$ cat config.mk
export PLATFORM = ihp-sg13g2
export DESIGN_NAME = triangle_setup_engine
export DESIGN_NICKNAME = d
export VERILOG_FILES = /design/src/rtl/triangle_setup_engine.sv
export SDC_FILE = /design/constraint.sdc
export NUM_CORES = 1
export LEC_CHECK = 0
export ABC_AREA = 1
export BUFFER_PORTS_ARGS = -buffer_cell sg13g2_buf_2
export CAP_MARGIN = 25
export CORE_MARGIN = 18
export CORE_UTILIZATION = 65
export DETAILED_ROUTE_END_ITERATION = 7
export GPL_TIMING_DRIVEN = 1
export PLACE_DENSITY_LB_ADDON = 0.08
export SLEW_MARGIN = 25
export SYNTH_ARGS = -nofsm -noshare
export SYNTH_HDL_FRONTEND = slang
export SYNTH_SLANG_ARGS = --single-unit
$ cat constraint.sdc
create_clock -name axi_aclk -period 12.2 [get_ports axi_aclk]
set_input_delay 1.22 -clock axi_aclk [delete_from_list [all_inputs] [get_ports axi_aclk]]
set_output_delay 1.22 -clock axi_aclk [all_outputs]
set_load 0.05 [all_outputs]
$ cat src/rtl/triangle_setup_engine.sv
// Triangle setup: latches vertices, computes 2x signed area and an 8.24 inverse area
// with a serial restoring divider. Optional back-face culling via TRI_BACKFACE_CULL_EN.
module triangle_setup_engine #(
    parameter int FRAC_BITS = 24,
    parameter int CNT_W     = 16
) (
    input  logic             axi_aclk,
    input  logic             reset,
    input  logic             in_valid,
    output logic             in_ready,
    input  logic [8:0]       in_v1x,
    input  logic [8:0]       in_v2x,
    input  logic [8:0]       in_v3x,
    input  logic [7:0]       in_v1y,
    input  logic [7:0]       in_v2y,
    input  logic [7:0]       in_v3y,
    input  logic [15:0]      in_z1,
    input  logic [15:0]      in_z2,
    input  logic [15:0]      in_z3,
    input  logic [7:0]       in_color,
    output logic [8:0]       v1x,
    output logic [8:0]       v2x,
    output logic [8:0]       v3x,
    output logic [7:0]       v1y,
    output logic [7:0]       v2y,
    output logic [7:0]       v3y,
    output logic [15:0]      z1,
    output logic [15:0]      z2,
    output logic [15:0]      z3,
    output logic [7:0]       color,
    output logic [31:0]      inv_area,
    output logic             triangle_valid,
    input  logic             triangle_ready,
    output logic             busy,
    output logic [CNT_W-1:0] degenerate_count
);
    localparam int DW = $clog2(FRAC_BITS + 1);

    typedef enum logic [1:0] {IDLE, AREA, DIV, OUT} state_t;
    state_t state, state_nx;

    logic signed [19:0] area2_r, area2_c;
    logic signed [19:0] ax1, ax2, ax3, ay1, ay2, ay3;
    logic [19:0]        div_d, rem_r, rem_nx;
    logic [20:0]        rem_sh;
    logic               rem_ge, drop;
    logic [FRAC_BITS:0] quo_r, quo_nx;
    logic [DW-1:0]      cnt_r;

    // Operands are taken from the output registers, latched on acceptance.
    assign ax1 = signed'({11'd0, v1x});
    assign ax2 = signed'({11'd0, v2x});
    assign ax3 = signed'({11'd0, v3x});
    assign ay1 = signed'({12'd0, v1y});
    assign ay2 = signed'({12'd0, v2y});
    assign ay3 = signed'({12'd0, v3y});
    assign area2_c = ax1 * (ay2 - ay3) + ax2 * (ay3 - ay1) + ax3 * (ay1 - ay2);

`ifdef TRI_BACKFACE_CULL_EN
    assign drop = (area2_c == 20'sd0) || area2_c[19];
`else
    assign drop = (area2_c == 20'sd0);
`endif

    // One quotient bit per cycle; the dividend 2^FRAC_BITS feeds a single 1 on the first step.
    assign div_d  = area2_r[19] ? 20'(-area2_r) : 20'(area2_r);
    assign rem_sh = {rem_r, (cnt_r == DW'(FRAC_BITS))};
    assign rem_ge = (rem_sh >= {1'b0, div_d});
    assign rem_nx = rem_ge ? 20'(rem_sh - {1'b0, div_d}) : rem_sh[19:0];
    assign quo_nx = {quo_r[FRAC_BITS-1:0], rem_ge};

    assign in_ready       = (state == IDLE);
    assign busy           = (state != IDLE);
    assign triangle_valid = (state == OUT);

    always_ff @(posedge axi_aclk) begin
        if (reset) state <= IDLE;
        else       state <= state_nx;
    end

    always_comb begin
        state_nx = state;
        case (state)
            IDLE: if (in_valid) state_nx = AREA;
            AREA: state_nx = drop ? IDLE : DIV;
            DIV:  if (cnt_r == '0) state_nx = OUT;
            OUT:  if (triangle_ready) state_nx = IDLE;
            default: state_nx = IDLE;
        endcase
    end

    always_ff @(posedge axi_aclk) begin
        if (reset) begin
            {v1x, v2x, v3x}  <= '0;
            {v1y, v2y, v3y}  <= '0;
            {z1, z2, z3}     <= '0;
            color            <= '0;
            inv_area         <= '0;
            degenerate_count <= '0;
            area2_r          <= '0;
            rem_r            <= '0;
            quo_r            <= '0;
            cnt_r            <= '0;
        end else begin
            case (state)
                IDLE: if (in_valid) begin
                    v1x <= in_v1x; v2x <= in_v2x; v3x <= in_v3x;
                    v1y <= in_v1y; v2y <= in_v2y; v3y <= in_v3y;
                    z1  <= in_z1;  z2  <= in_z2;  z3  <= in_z3;
                    color <= in_color;
                end
                AREA: begin
                    area2_r <= area2_c;
                    rem_r   <= '0;
                    quo_r   <= '0;
                    cnt_r   <= DW'(FRAC_BITS);
                    if (drop) degenerate_count <= degenerate_count + 1'b1;
                end
                DIV: begin
                    rem_r <= rem_nx;
                    quo_r <= quo_nx;
                    cnt_r <= cnt_r - 1'b1;
                    if (cnt_r == '0) inv_area <= 32'(quo_nx);
                end
                default: ;
            endcase
        end
    end
endmodule

$ cat ihp-sg13g2_excerpts/config.mk
# Excerpt of ihp-sg13g2/config.mk
# The design's config.mk overrides what is set with ?=.
export DONT_USE_CELLS += \
sg13g2_lgcp_1 \
sg13g2_sighold \
sg13g2_slgcp_1 \
sg13g2_dfrbp_2
export IO_PLACER_V ?= Metal2
export IO_PLACER_H ?= Metal3
export CORE_MARGIN ?= 17.5
export PLACE_DENSITY ?= 0.65
export MIN_ROUTING_LAYER    ?= Metal2
export MAX_ROUTING_LAYER    ?= Metal5
$ cat ihp-sg13g2_excerpts/tech.lef
# Excerpt of ihp-sg13g2/lef/sg13g2_tech.lef
LAYER Metal1
  TYPE ROUTING ;
  DIRECTION HORIZONTAL ;
  PITCH 0.42 ;
  WIDTH 0.16 ;
END Metal1
LAYER Metal2
  TYPE ROUTING ;
  DIRECTION VERTICAL ;
  PITCH 0.48 ;
  WIDTH 0.20 ;
END Metal2
LAYER Metal3
  TYPE ROUTING ;
  DIRECTION HORIZONTAL ;
  PITCH 0.42 ;
  WIDTH 0.20 ;
END Metal3
LAYER Metal4
  TYPE ROUTING ;
  DIRECTION VERTICAL ;
  PITCH 0.48 ;
  WIDTH 0.20 ;
END Metal4
LAYER Metal5
  TYPE ROUTING ;
  DIRECTION HORIZONTAL ;
  PITCH 0.42 ;
  WIDTH 0.20 ;
END Metal5
# Excerpt of ihp-sg13g2/lef/sg13g2_stdcell.lef
SITE CoreSite
  CLASS CORE ;
  SIZE 0.48 BY 3.78 ;
END CoreSite
$ cat ihp-sg13g2_excerpts/setRC.tcl
# Excerpt of ihp-sg13g2/setRC.tcl
# kohm/um and pF/um, for estimates until the routed wires are extracted.
set_layer_rc -layer Metal2 -resistance 2.53519E-03 -capacitance 1.69121E-04
set_layer_rc -layer Metal3 -resistance 1.54329E-03 -capacitance 1.82832E-04
set_layer_rc -layer Metal4 -resistance 6.31424E-04 -capacitance 1.66454E-04
set_layer_rc -layer Metal5 -resistance 6.84051E-04 -capacitance 8.57431E-05
set_wire_rc -signal -resistance 2.07259E-03 -capacitance 1.73072E-04
set_wire_rc -clock -resistance 2.48603E-03 -capacitance 1.44812E-04
$ cat ihp-sg13g2_excerpts/cells.lib
/* Excerpt of the cell library that the flow read, with its values unchanged. Cells: for some kinds
   of gate, the type with the most instances after synthesis of the first run. It also covers part
   of the worst setup path after layout of the first run. Delay tables are given for some arcs of
   that path. The other tables are samples, cut to their first index points. Everything else is left
   out. */
/* ihp-sg13g2/lib/sg13g2_stdcell_typ_1p20V_25C.lib */
library (sg13g2_stdcell_typ_1p20V_25C) {
  delay_model : table_lookup;
  capacitive_load_unit (1,pf);
  leakage_power_unit : "1pW";
  time_unit : "1ns";
  voltage_unit : "1V";
  input_threshold_pct_fall : 50;
  input_threshold_pct_rise : 50;
  nom_temperature : 25;
  nom_voltage : 1.2;
  output_threshold_pct_fall : 50;
  output_threshold_pct_rise : 50;
  slew_lower_threshold_pct_fall : 20;
  slew_lower_threshold_pct_rise : 20;
  slew_upper_threshold_pct_fall : 80;
  slew_upper_threshold_pct_rise : 80;
  operating_conditions (sg13g2_stdcell_typ_1p20V_25C) {
    process : 1;
    temperature : 25;
    voltage : 1.2;
  }
  power_lut_template (POWER_7x7ds1) {
    variable_1 : input_transition_time;
    variable_2 : total_output_net_capacitance;
  }
  lu_table_template (TIMING_DELAY_7x7ds1) {
    variable_1 : input_net_transition;
    variable_2 : total_output_net_capacitance;
  }
  cell (sg13g2_a21oi_1) {
    area : 9.072;
    cell_leakage_power : 114.477;
    pin (Y) {
      direction : "output";
      function : "!((A1*A2)+B1)";
      timing () {
        related_pin : "A2";
        timing_sense : negative_unate;
        timing_type : combinational;
        cell_rise (TIMING_DELAY_7x7ds1) {
          index_1 ("0.0186, 0.0966, 0.174, 0.3294, 0.6408, 1.263, 2.5074");
          index_2 ("0.001, 0.0234, 0.039, 0.0648, 0.108, 0.18, 0.3");
          values ( \
            "0.0549455, 0.186451, 0.276798, 0.42621, 0.675843, 1.09195, 1.7847", \
            "0.0831245, 0.219637, 0.310125, 0.459486, 0.709508, 1.12567, 1.81979", \
            "0.100136, 0.247476, 0.338835, 0.488364, 0.738427, 1.15533, 1.84734", \
            "0.12236, 0.296557, 0.393826, 0.546295, 0.796906, 1.21322, 1.90683", \
            "0.149599, 0.375366, 0.487611, 0.654506, 0.914106, 1.33362, 2.02739", \
            "0.180584, 0.486707, 0.627909, 0.826543, 1.11728, 1.56075, 2.26428", \
            "0.221985, 0.635455, 0.826465, 1.08257, 1.43728, 1.94731, 2.70578" \
          );
        }
      }
    }
    pin (A1) {
      direction : "input";
      capacitance : 0.00301392;
      rise_capacitance : 0.00298592;
      fall_capacitance : 0.00304192;
    }
    pin (A2) {
      direction : "input";
      capacitance : 0.00304949;
      rise_capacitance : 0.00309582;
      fall_capacitance : 0.00300316;
    }
    pin (B1) {
      direction : "input";
      capacitance : 0.00287829;
      rise_capacitance : 0.0029488;
      fall_capacitance : 0.00280779;
    }
  }
  cell (sg13g2_inv_1) {
    area : 5.4432;
    cell_leakage_power : 63.0032;
    pin (Y) {
      direction : "output";
      function : "!(A)";
    }
    pin (A) {
      direction : "input";
      capacitance : 0.00286745;
      rise_capacitance : 0.0029192;
      fall_capacitance : 0.00281571;
    }
  }
  cell (sg13g2_nand2_1) {
    area : 7.2576;
    cell_leakage_power : 81.2456;
    pin (Y) {
      direction : "output";
      function : "!(A*B)";
      timing () {
        related_pin : "A";
        timing_sense : negative_unate;
        timing_type : combinational;
        cell_fall (TIMING_DELAY_7x7ds1) {
          index_1 ("0.0186, 0.0966, 0.174, 0.3294, 0.6408, 1.263, 2.5074");
          index_2 ("0.001, 0.0234, 0.039, 0.0648, 0.108, 0.18, 0.3");
          values ( \
            "0.0301493, 0.124142, 0.187883, 0.29313, 0.469409, 0.762919, 1.25192", \
            "0.0529312, 0.165599, 0.230177, 0.335584, 0.511926, 0.805905, 1.2946", \
            "0.0657727, 0.201198, 0.27019, 0.377409, 0.55381, 0.84744, 1.33675", \
            "0.083334, 0.257155, 0.338092, 0.455491, 0.636576, 0.930417, 1.41947", \
            "0.108238, 0.339725, 0.442995, 0.58445, 0.789091, 1.09727, 1.58804", \
            "0.142924, 0.458353, 0.594399, 0.778627, 1.03151, 1.38982, 1.91688", \
            "0.191579, 0.617376, 0.80621, 1.05328, 1.38733, 1.84044, 2.47157" \
          );
        }
      }
      internal_power () {
        related_pin : "B";
        rise_power (POWER_7x7ds1) {
          index_1 ("0.0186, 0.0966, 0.174");
          index_2 ("0.001, 0.0234");
          values ( \
            "0.00191815, 0.00206323", \
            "0.00176814, 0.00192937", \
            "0.00188254, 0.00186873" \
          );
        }
      }
    }
    pin (A) {
      direction : "input";
      capacitance : 0.00288593;
      rise_capacitance : 0.00292764;
      fall_capacitance : 0.00284422;
    }
    pin (B) {
      direction : "input";
      capacitance : 0.00297812;
      rise_capacitance : 0.00309603;
      fall_capacitance : 0.0028602;
    }
  }
  cell (sg13g2_nor2_1) {
    area : 7.2576;
    cell_leakage_power : 82.9235;
    pin (Y) {
      direction : "output";
      function : "!(A+B)";
    }
    pin (A) {
      direction : "input";
      capacitance : 0.00304068;
      rise_capacitance : 0.00301218;
      fall_capacitance : 0.00306918;
    }
    pin (B) {
      direction : "input";
      capacitance : 0.00291906;
      rise_capacitance : 0.00299277;
      fall_capacitance : 0.00284534;
    }
  }
}
Cells and area after synthesis of the first run, for the excerpt's cell types

Cells by type:

| cell type                     | count | area (µm²) |
|---|---|---|
| nand2_1                       | 476   | 3454.6 |
| inv_1                         | 436   | 2373.2 |
| nor2_1                        | 365   | 2649.0 |
| a21oi_1                       | 352   | 3193.3 |
| types not in the excerpt (33) | 1745  | 27574.0 |
| total                         | 3374  | 39244.2 |

Slew, load and delay along the final worst setup path of the first run

With extracted wires. A load is pins plus wire; the timer also models wire resistance, so a delay can differ from the table's value at that load.

Path kind: register to register
Clock arrival at the launching flip-flop: 0.2995 ns

Arc by arc:

| cell type      | arc      | transitions  | input wire delay (ns) | input transition (ns) | fanout | load (pF) | cell delay (ns) |
|---|---|---|---|---|---|---|---|
| dfrbpq_1       | CLK -> Q | rise -> rise | 0.0000                | 0.0254                | 6      | 0.0433    | 0.2797 |
| nor2_2         | A -> Y   | rise -> fall | 0.0010                | 0.1805                | 3      | 0.0133    | 0.0954 |
| o21ai_1        | A1 -> Y  | fall -> rise | 0.0001                | 0.0610                | 2      | 0.0111    | 0.1539 |
| nand2_2        | A -> Y   | rise -> fall | 0.0002                | 0.1417                | 2      | 0.0134    | 0.0923 |
| nand2_2        | A -> Y   | fall -> rise | 0.0001                | 0.0691                | 2      | 0.0096    | 0.0478 |
| nand2_2        | A -> Y   | rise -> fall | 0.0000                | 0.0458                | 2      | 0.0091    | 0.0542 |
| nand2_2        | A -> Y   | fall -> rise | 0.0001                | 0.0522                | 2      | 0.0093    | 0.0423 |
| nand2_2        | A -> Y   | rise -> fall | 0.0000                | 0.0422                | 3      | 0.0186    | 0.0751 |
| nand3b_1       | B -> Y   | fall -> rise | 0.0002                | 0.0736                | 1      | 0.0048    | 0.0614 |
| and2_1         | A -> X   | rise -> rise | 0.0000                | 0.0510                | 8      | 0.0376    | 0.1880 |
| nand2_1        | A -> Y   | rise -> fall | 0.0008                | 0.1593                | 2      | 0.0152    | 0.1462 |
| xnor2_1        | B -> Y   | fall -> rise | 0.0002                | 0.1196                | 2      | 0.0129    | 0.1580 |
| (+24 left out) | n/a      | n/a          | n/a                   | n/a                   | n/a    | n/a       | n/a |
| nand2_2        | A -> Y   | fall -> rise | 0.0001                | 0.1076                | 2      | 0.0073    | 0.0531 |
| nand3_1        | A -> Y   | rise -> fall | 0.0001                | 0.0410                | 2      | 0.0106    | 0.1113 |
| nand2_2        | A -> Y   | fall -> rise | 0.0001                | 0.1121                | 2      | 0.0085    | 0.0564 |
| nand3_1        | A -> Y   | rise -> fall | 0.0001                | 0.0438                | 1      | 0.0071    | 0.0904 |
| nand2_2        | A -> Y   | fall -> rise | 0.0001                | 0.0879                | 2      | 0.0075    | 0.0494 |
| nand2_1        | A -> Y   | rise -> fall | 0.0001                | 0.0380                | 1      | 0.0087    | 0.0699 |
| xnor2_1        | B -> Y   | fall -> fall | 0.0001                | 0.0630                | 2      | 0.0112    | 0.1322 |
| nor2_2         | B -> Y   | fall -> rise | 0.0001                | 0.0972                | 2      | 0.0128    | 0.0948 |
| buf_1          | A -> X   | rise -> rise | 0.0003                | 0.0793                | 8      | 0.0431    | 0.1964 |
| nor2b_1        | B_N -> Y | rise -> rise | 0.0005                | 0.1805                | 5      | 0.0275    | 0.2837 |
| nand2_1        | A -> Y   | rise -> fall | 0.0002                | 0.2384                | 2      | 0.0086    | 0.1246 |
| a21oi_1        | A2 -> Y  | fall -> rise | 0.0001                | 0.0942                | 1      | 0.0069    | 0.1179 |

Arrival time: 5.6914 ns
Required time: 12.3656 ns
Path slack: 6.6742 ns

==> results of run 1 <==
==> worst min-delay path, stage by stage (launching register included) <==
cell and delay [ns]:
dfrbpq_1 0.17, inv_1 0.03, a21oi_1 0.05
==> metal layers <==
layer,global-route usage,vias to the layer above,share of wire
Metal3,0.219,862,0.44
Metal4,0.00367,23,0.057
Metal1,-,11465,-
Metal5,0.000515,-,0.0024
Metal2,0.339,9842,0.50
==> logic make-up after synthesis <==
logic type | after synthesis
and+or+nand+nor | 1515
DFF | 218
AOI/OAI and AO/OA | 613
xor gates and xnor gates | 409
other | 2
buffers and inverters | 617
==> flip-flops by register name, summed over array words and instances (netlist names), 5 cells and up <==
signal / count
v3y: 8
rem_r: 20
v3x: 9
z3: 16
v2x: 9
z1: 16
cnt_r: 5
z2: 16
v1y: 8
quo_r: 24
degenerate_count: 16
color: 8
v1x: 9
inv_area: 25
area2_r: 19
v2y: 8
==> Yosys cell counts <==
library cell | instances | share of area
a21o_1 | 10 | 0.0032
a21oi_1 | 352 | 0.081
a21oi_2 | 14 | 0.0052
a22oi_1 | 33 | 0.0091
and2_1 | 35 | 0.0081
and2_2 | 1 | 0.00028
buf_1 | 112 | 0.021
buf_16 | 1 | 0.0012
buf_2 | 13 | 0.0030
buf_4 | 15 | 0.0055
buf_8 | 19 | 0.011
dfrbpq_1 | 218 | 0.27
inv_1 | 436 | 0.060
inv_2 | 15 | 0.0028
inv_4 | 5 | 0.0014
inv_8 | 1 | 0.00046
nand2_1 | 476 | 0.088
nand2_2 | 116 | 0.032
nand2b_1 | 90 | 0.021
nand2b_2 | 10 | 0.0037
nand3_1 | 218 | 0.050
nand3b_1 | 4 | 0.0013
nand4_1 | 11 | 0.0031
nor2_1 | 365 | 0.068
nor2_2 | 39 | 0.011
nor2b_1 | 98 | 0.023
nor2b_2 | 14 | 0.0045
nor3_1 | 12 | 0.0028
nor3_2 | 5 | 0.0021
nor4_1 | 1 | 0.00028
o21ai_1 | 204 | 0.047
or2_1 | 17 | 0.0039
or2_2 | 3 | 0.00083
tiehi | 1 | 0.00018
tielo | 1 | 0.00018
xnor2_1 | 247 | 0.091
xor2_1 | 162 | 0.060
==> layout by cell type (no fill, tap or decap) <==
cell type / synthesis / routed
nor2b_1: 98 / 98
buf_8: 19 / 5
inv_2: 15 / 15
nand3b_1: 4 / 4
nand2_2: 116 / 116
nor2b_2: 14 / 14
xnor2_1: 247 / 247
inv_8: 1 / 1
buf_2: 13 / 261
and2_2: 1 / 1
a21o_1: 10 / 10
or2_2: 3 / 3
nand2b_2: 10 / 10
nand3_1: 218 / 218
nand4_1: 11 / 11
nor2_2: 39 / 39
nor4_1: 1 / 1
a21oi_2: 14 / 14
and2_1: 35 / 35
xor2_1: 162 / 162
nor3_1: 12 / 12
buf_16: 1 / 29
nand2_1: 476 / 476
nand2b_1: 90 / 90
inv_4: 5 / 5
dfrbpq_1: 218 / 218
inv_1: 436 / 437
nor2_1: 365 / 365
nor3_2: 5 / 5
o21ai_1: 204 / 204
tielo: 1 / 7
or2_1: 17 / 17
buf_1: 112 / 117
tiehi: 1 / 218
a22oi_1: 33 / 33
a21oi_1: 352 / 352
==> per-stage QoR <==
step	setup slack [ns]	cell area [um^2]	hold slack, ns	std cells
6_report	6.67	43900	0.284	3850
5_1_grt	5.99	43900	0.300	3850
4_1_cts	6.70	43900	0.287	3850
3_5_place_dp	6.75	42400	0.278	3815
3_3_place_gp	7.05	42400	0.275	3815
2_1_floorplan	7.54	40900	0.283	3597
==> cell type report <==
type / count / area, um^2 / area share
clock buffers: 34 / 1430 / 0.0327
clock inverters: 1 / 5.44 / 0.000124
inverters: 457 / 2550 / 0.0582
multi-input cells: 2537 / 24400 / 0.555
flip-flops and latches: 218 / 10700 / 0.243
tie cells: 225 / 1630 / 0.0372
repair buffers: 378 / 3220 / 0.0733
==> worst max-delay path by stage <==
stage	from	to	slack, ns	cells past startpoint
4_1_cts	v2y[0]$_SDFFE_PP0P_	degenerate_count[8]$_SDFFE_PP0P_	6.70	49
3_5_place_dp	v2y[0]$_SDFFE_PP0P_	degenerate_count[1]$_SDFFE_PP0P_	6.75	47
6_report	v3y[0]$_SDFFE_PP0P_	degenerate_count[1]$_SDFFE_PP0P_	6.67	47
5_1_grt	v2y[0]$_SDFFE_PP0P_	degenerate_count[8]$_SDFFE_PP0P_	5.99	49
3_3_place_gp	v2y[0]$_SDFFE_PP0P_	degenerate_count[4]$_SDFFE_PP0P_	7.05	49
2_1_floorplan	v3y[0]$_SDFFE_PP0P_	degenerate_count[6]$_SDFFE_PP0P_	7.54	47
==> metrics.md, run 1 <==
| Metric | Value |
|---|---|
| Slowest Stage Delay on Critical Path | 0.28 ns |
| Max-Slew Margin vs Limit | 0.853 |
| Min-Delay Startpoint | z2[1]$_SDFFE_PP0P_ |
| Worst setup EP type | flip-flop |
| Wire per inst | 22.4 um |
| Post-CTS Setup Bufs | 0 |
| Diode count | 0 |
| Synthesized flop and latch total | 218 |
| Final-report setup violation count | 0 |
| R2R Path End | degenerate_count[1]$_SDFFE_PP0P_ |
| Gpl congestion | 0.622 |
| Total Routed Length | 86100 um |
| Die area | 79400 um^2 |
| Via count | 22192 |
| WS Path Type | flip-flop to flip-flop |
| IO buf count | 261 |
| WP data arrival | 5.69 ns |
| Row Count | 64 |
| Largest net degree at the start of global routing | 9 |
| Post-Syn Area per Cell | 11.6 um^2 |
| Max-cap violations | 0 |
| Post-synthesis xor/xnor area fraction | 0.151 |
| F_max | 181 MHz |
| CP Data Required Time | 12.37 ns |
| Die height | 282 um |
| Hold_buf cts | 0 |
| Setup TNS | 0 ns |
| Metal2 WL | 43300 um |
| CTS max path bufs | 3 |
| Hold Path Sink | z2[1]$_SDFFE_PP0P_ |
| Clock sink count | 218 |
| Sequential area share after synthesis | 0.272 |
| DR iter-0 viols | 1491 |
| First-pass GRT wire length | 134000 um |
| Clock skew | 0.0112 ns |
| Post-synthesis cell count | 3374 |
| Tot GR Track Use | 0.137 |
| Complex-gate fraction of the synthesized area | 0.146 |
| Resize count post-CTS | 0 |
| Worst Path Max Fanout | 8 |
| RSZ-0062 raised after global routing | no |
| Chip Width | 282 um |
| Simple-gate share of the synthesized area | 0.323 |
| Largest family of logic cells by synthesized area | simple AND/OR/NAND/NOR gates |
| Core Region | 59300 um^2 |
| Via/cell ratio | 5.76 |
| # DRC | 0 |
| Status | finished clean |
| Starting Density | 0.661 |
| R2R cell count | 47 |
| Final hold vios | 0 |
| Crit path buffers/inverters | 2 |
| Worst setup SP type | flip-flop |
| Reg2reg setup slack | 6.67 ns |
| Num CTS Buffers | 33 |
| Worst min path class | flip-flop to flip-flop |
| Kind of cell adding the most delay to the critical path | simple AND/OR/NAND/NOR gates |
| Fin. max-slew vios | 0 |
| Crit path time final | 5.53 ns |
| DRT antenna net count | 0 |
| Least-Margin Pin Slew | 0.368 ns |
| Core Util, Final | 0.739 |
| Filler Cells Inserted | 2914 |
| TAP cells | 0 |
| Clock root cell | buf_8 |
| DP HPWL | 73000 um |
| Iteration count of the initial detailed-routing pass | 6 |
| Nets | 3961 |
| Fin crit share | 0.453 |
| Area grow syn2layout | 11.8% |
| Metal3 wire length | 37700 um |
| Clock transition at the registers of the reported paths | 0.03 ns |
| R2r startpoint | v3y[0]$_SDFFE_PP0P_ |
| Netlist cell types | 37 |
| Multiplexer share of the synthesized area | 0 |
| Slowest stage cell, crit path | dfrbpq_1 |
| Overflow after GRT | 0 |
| Wire length on Metal4 | 4920 um |
| Vias in the first global route | 20918 |
| Io pins | 269 |
| Worst-Skew Late Latency | 0.31 ns |
| Hold path cells | 2 |
| Synthesized area | 39200 um^2 |
| Yosys warns | 1 |
| CTS tree | built |
| Initial antenna violation count | 0 |
| Fraction of layout cells with a size suffix above 1 | 0.135 |
| H-Tree Depth | 2 |
| Max-fanout violation count | 0 |
Power of run 1 is left out: the tool's default activity adds up to more than one toggle a clock period on the data nets, which glitch-free logic cannot reach.
==> run 2: changes to the inputs <==
Settings changed: CORE_UTILIZATION 65 to 56.
Clock period 12.2 ns to 4.9 ns, I/O delays scaled along.
==> metrics.md, run 2 (synthesized netlist as in run 1, its figures left out) <==
| Metric | Value |
|---|---|
| Slowest Stage Delay on Critical Path | 0.22 ns (-0.06 ns) |
| Clock sink count | 218 (unchanged) |
| Cell mode on critical path | nand2_2 |
| Nets | 4159 (+5.0%) |
| Die height | 301 um (+6.7%) |
| RSZ-0062 raised after global routing | yes |
| Largest Register | inv_area |
| Final instance area | 45800 um^2 (+4.5%) |
| Area grow syn2layout | 16.8% |
| Setup TNS | -2.22 ns (-2.22 ns) |
| CP Data Required Time | 5.10 ns (-7.27 ns) |
| IO buf count | 261 (unchanged) |
| Io pins | 269 (unchanged) |
| WP data arrival | 5.27 ns (-0.42 ns) |
| Status | finished, violations left |
| Die area | 90400 um^2 (+14%) |
| Via/cell ratio | 5.53 (-4.1%) |
| CTS tree | built |
| Wire per inst | 22.2 um (-0.67%) |
| Vias in the first global route | 21791 (+4.2%) |
| Starting Density | 0.569 (-0.0925) |
| H-Tree Depth | 2 (unchanged) |
| Slowest stage cell, crit path | dfrbpq_2 |
| Least-Margin Pin Slew | 0.447 ns (+0.0790 ns) |
| DRT antenna net count | 0 (unchanged) |
| Worst Path Max Fanout | 5 (-3) |
| Core Region | 69000 um^2 (+16%) |
| Final hold vios | 0 (unchanged) |
| Most common cell after layout, fill and taps aside | nand2_1 |
| Num CTS Buffers | 33 (unchanged) |
| Max-cap violations | 0 (unchanged) |
| Initial antenna violation count | 0 (unchanged) |
| Largest net degree at the start of global routing | 9 (unchanged) |
| Worst-Skew Late Latency | 0.34 ns (+0.03 ns) |
| Max-fanout violation count | 0 (unchanged) |
| R2r startpoint | v3y[1]$_SDFFE_PP0P_ |
| Total Routed Length | 90000 um (+4.4%) |
| Area after DPL | 43000 um^2 (+1.4%) |
| Filler Cells Inserted | 3813 (+31%) |
| CTS max path bufs | 3 (unchanged) |
| Fin. max-slew vios | 0 (unchanged) |
| Clock root cell | buf_8 |
| Gpl congestion | 0.615 (-1.0%) |
| Worst min path class | flip-flop to flip-flop |
| Max-Slew Margin vs Limit | 0.822 (-0.0315) |
| Worst setup SP type | flip-flop |
| First-pass GRT wire length | 138000 um (+3.7%) |
| F_max | 197 MHz (+8.9%) |
| DP HPWL | 75500 um (+3.4%) |
| Worst Hold Slack | 0.282 ns (-0.00247 ns) |
| # DRC | 0 (unchanged) |
| Row Count | 69 (+7.8%) |
| Diode count | 0 (unchanged) |
| Top Registers | inv_area (25), quo_r (24), rem_r (20) |
| Commonest cells after routing, fill and taps aside | 440 x nand2_1, 433 x inv_1, 352 x nor2_1 |
| Clock transition at the registers of the reported paths | 0.03 ns (about the same) |
| DR iter-0 viols | 1193 (-20%) |
| Tot GR Track Use | 0.127 (-0.0107) |
| Via count | 22375 (+0.82%) |
| Core Util, Final | 0.664 (-0.0750) |
| Worst setup EP type | flip-flop |
| Chip Width | 301 um (+6.7%) |
| Final WS setup | -0.173 ns (-6.85 ns) |
| Hold_buf cts | 0 (unchanged) |
| Iteration count of the initial detailed-routing pass | 7 (+1) |
| Clock skew | 0.0265 ns (+0.0152 ns) |
| Crit path time final | 5.07 ns (-0.452 ns) |
| Critical Path Source | v3y[1]$_SDFFE_PP0P_ |
| TAP cells | 0 (unchanged) |
| Fraction of layout cells with a size suffix above 1 | 0.158 (+0.0238) |
| Min-Delay Startpoint | z3[5]$_SDFFE_PP0P_ |
| Final-report setup violation count | 17 (+17) |
| Max FFs per register | 25 (unchanged) |
| Failing checks | negative setup slack |
| Fin crit share | 1.04 (+0.582) |
| WS Path Type | flip-flop to flip-flop |
| Overflow after GRT | 0 (unchanged) |
[run 2: critical path, delay by kind of cell, from the launching register on]
kind,cells,cell delay [ns]
xor gates and xnor gates,15,2.35
and+or+nand+nor,26,1.82
buffers and inverters,4,0.40
DFF,1,0.22
AOI/OAI and AO/OA,1,0.13
[run 2: layer usage]
metal | routed length [um] | up-vias | global-route usage | share of wire
Metal5 | 84 | - | 0 | 0.00093
Metal4 | 3870 | 9 | 0.00420 | 0.043
Metal3 | 39200 | 637 | 0.206 | 0.44
Metal2 | 46800 | 9876 | 0.306 | 0.52
Metal1 | - | 11853 | - | -
[run 2: final cells by class]
type | instances | area, um^2 | area share
clock buffer | 35 | 1440 | 0.0313
inverter | 457 | 2570 | 0.0561
multi-input combinational | 2537 | 24700 | 0.538
sequential | 218 | 10700 | 0.233
tie | 225 | 1630 | 0.0356
timing repair buffer | 576 | 4850 | 0.106
[run 2: final timing paths]
check | cells past startpoint | to | slack, ns
min | 2 | z3[5]$_SDFFE_PP0P_ | 0.28
max | 46 | degenerate_count[8]$_SDFFE_PP0P_ | -0.17
min reg2reg | 2 | z3[5]$_SDFFE_PP0P_ | 0.28
max reg2reg | 46 | degenerate_count[8]$_SDFFE_PP0P_ | -0.17
[run 2: metrics by stage]
step	std cells	worst slack (ns)
5_1_grt	4048	-0.635
6_report	4048	-0.173
4_1_cts	4012	-0.0100
2_1_floorplan	3597	0.236
3_5_place_dp	3891	-0.322
3_3_place_gp	3891	-0.0428
[run 2: timing repair]
item | CTS | global route
gates cloned | 0 | 0
setup buffers | 86 | 37
pin swaps | 80 | 79
gates resized for setup | 63 | 36
endpoints found under the setup margin | 19 | 22
Power of run 2 is left out for the same reason.
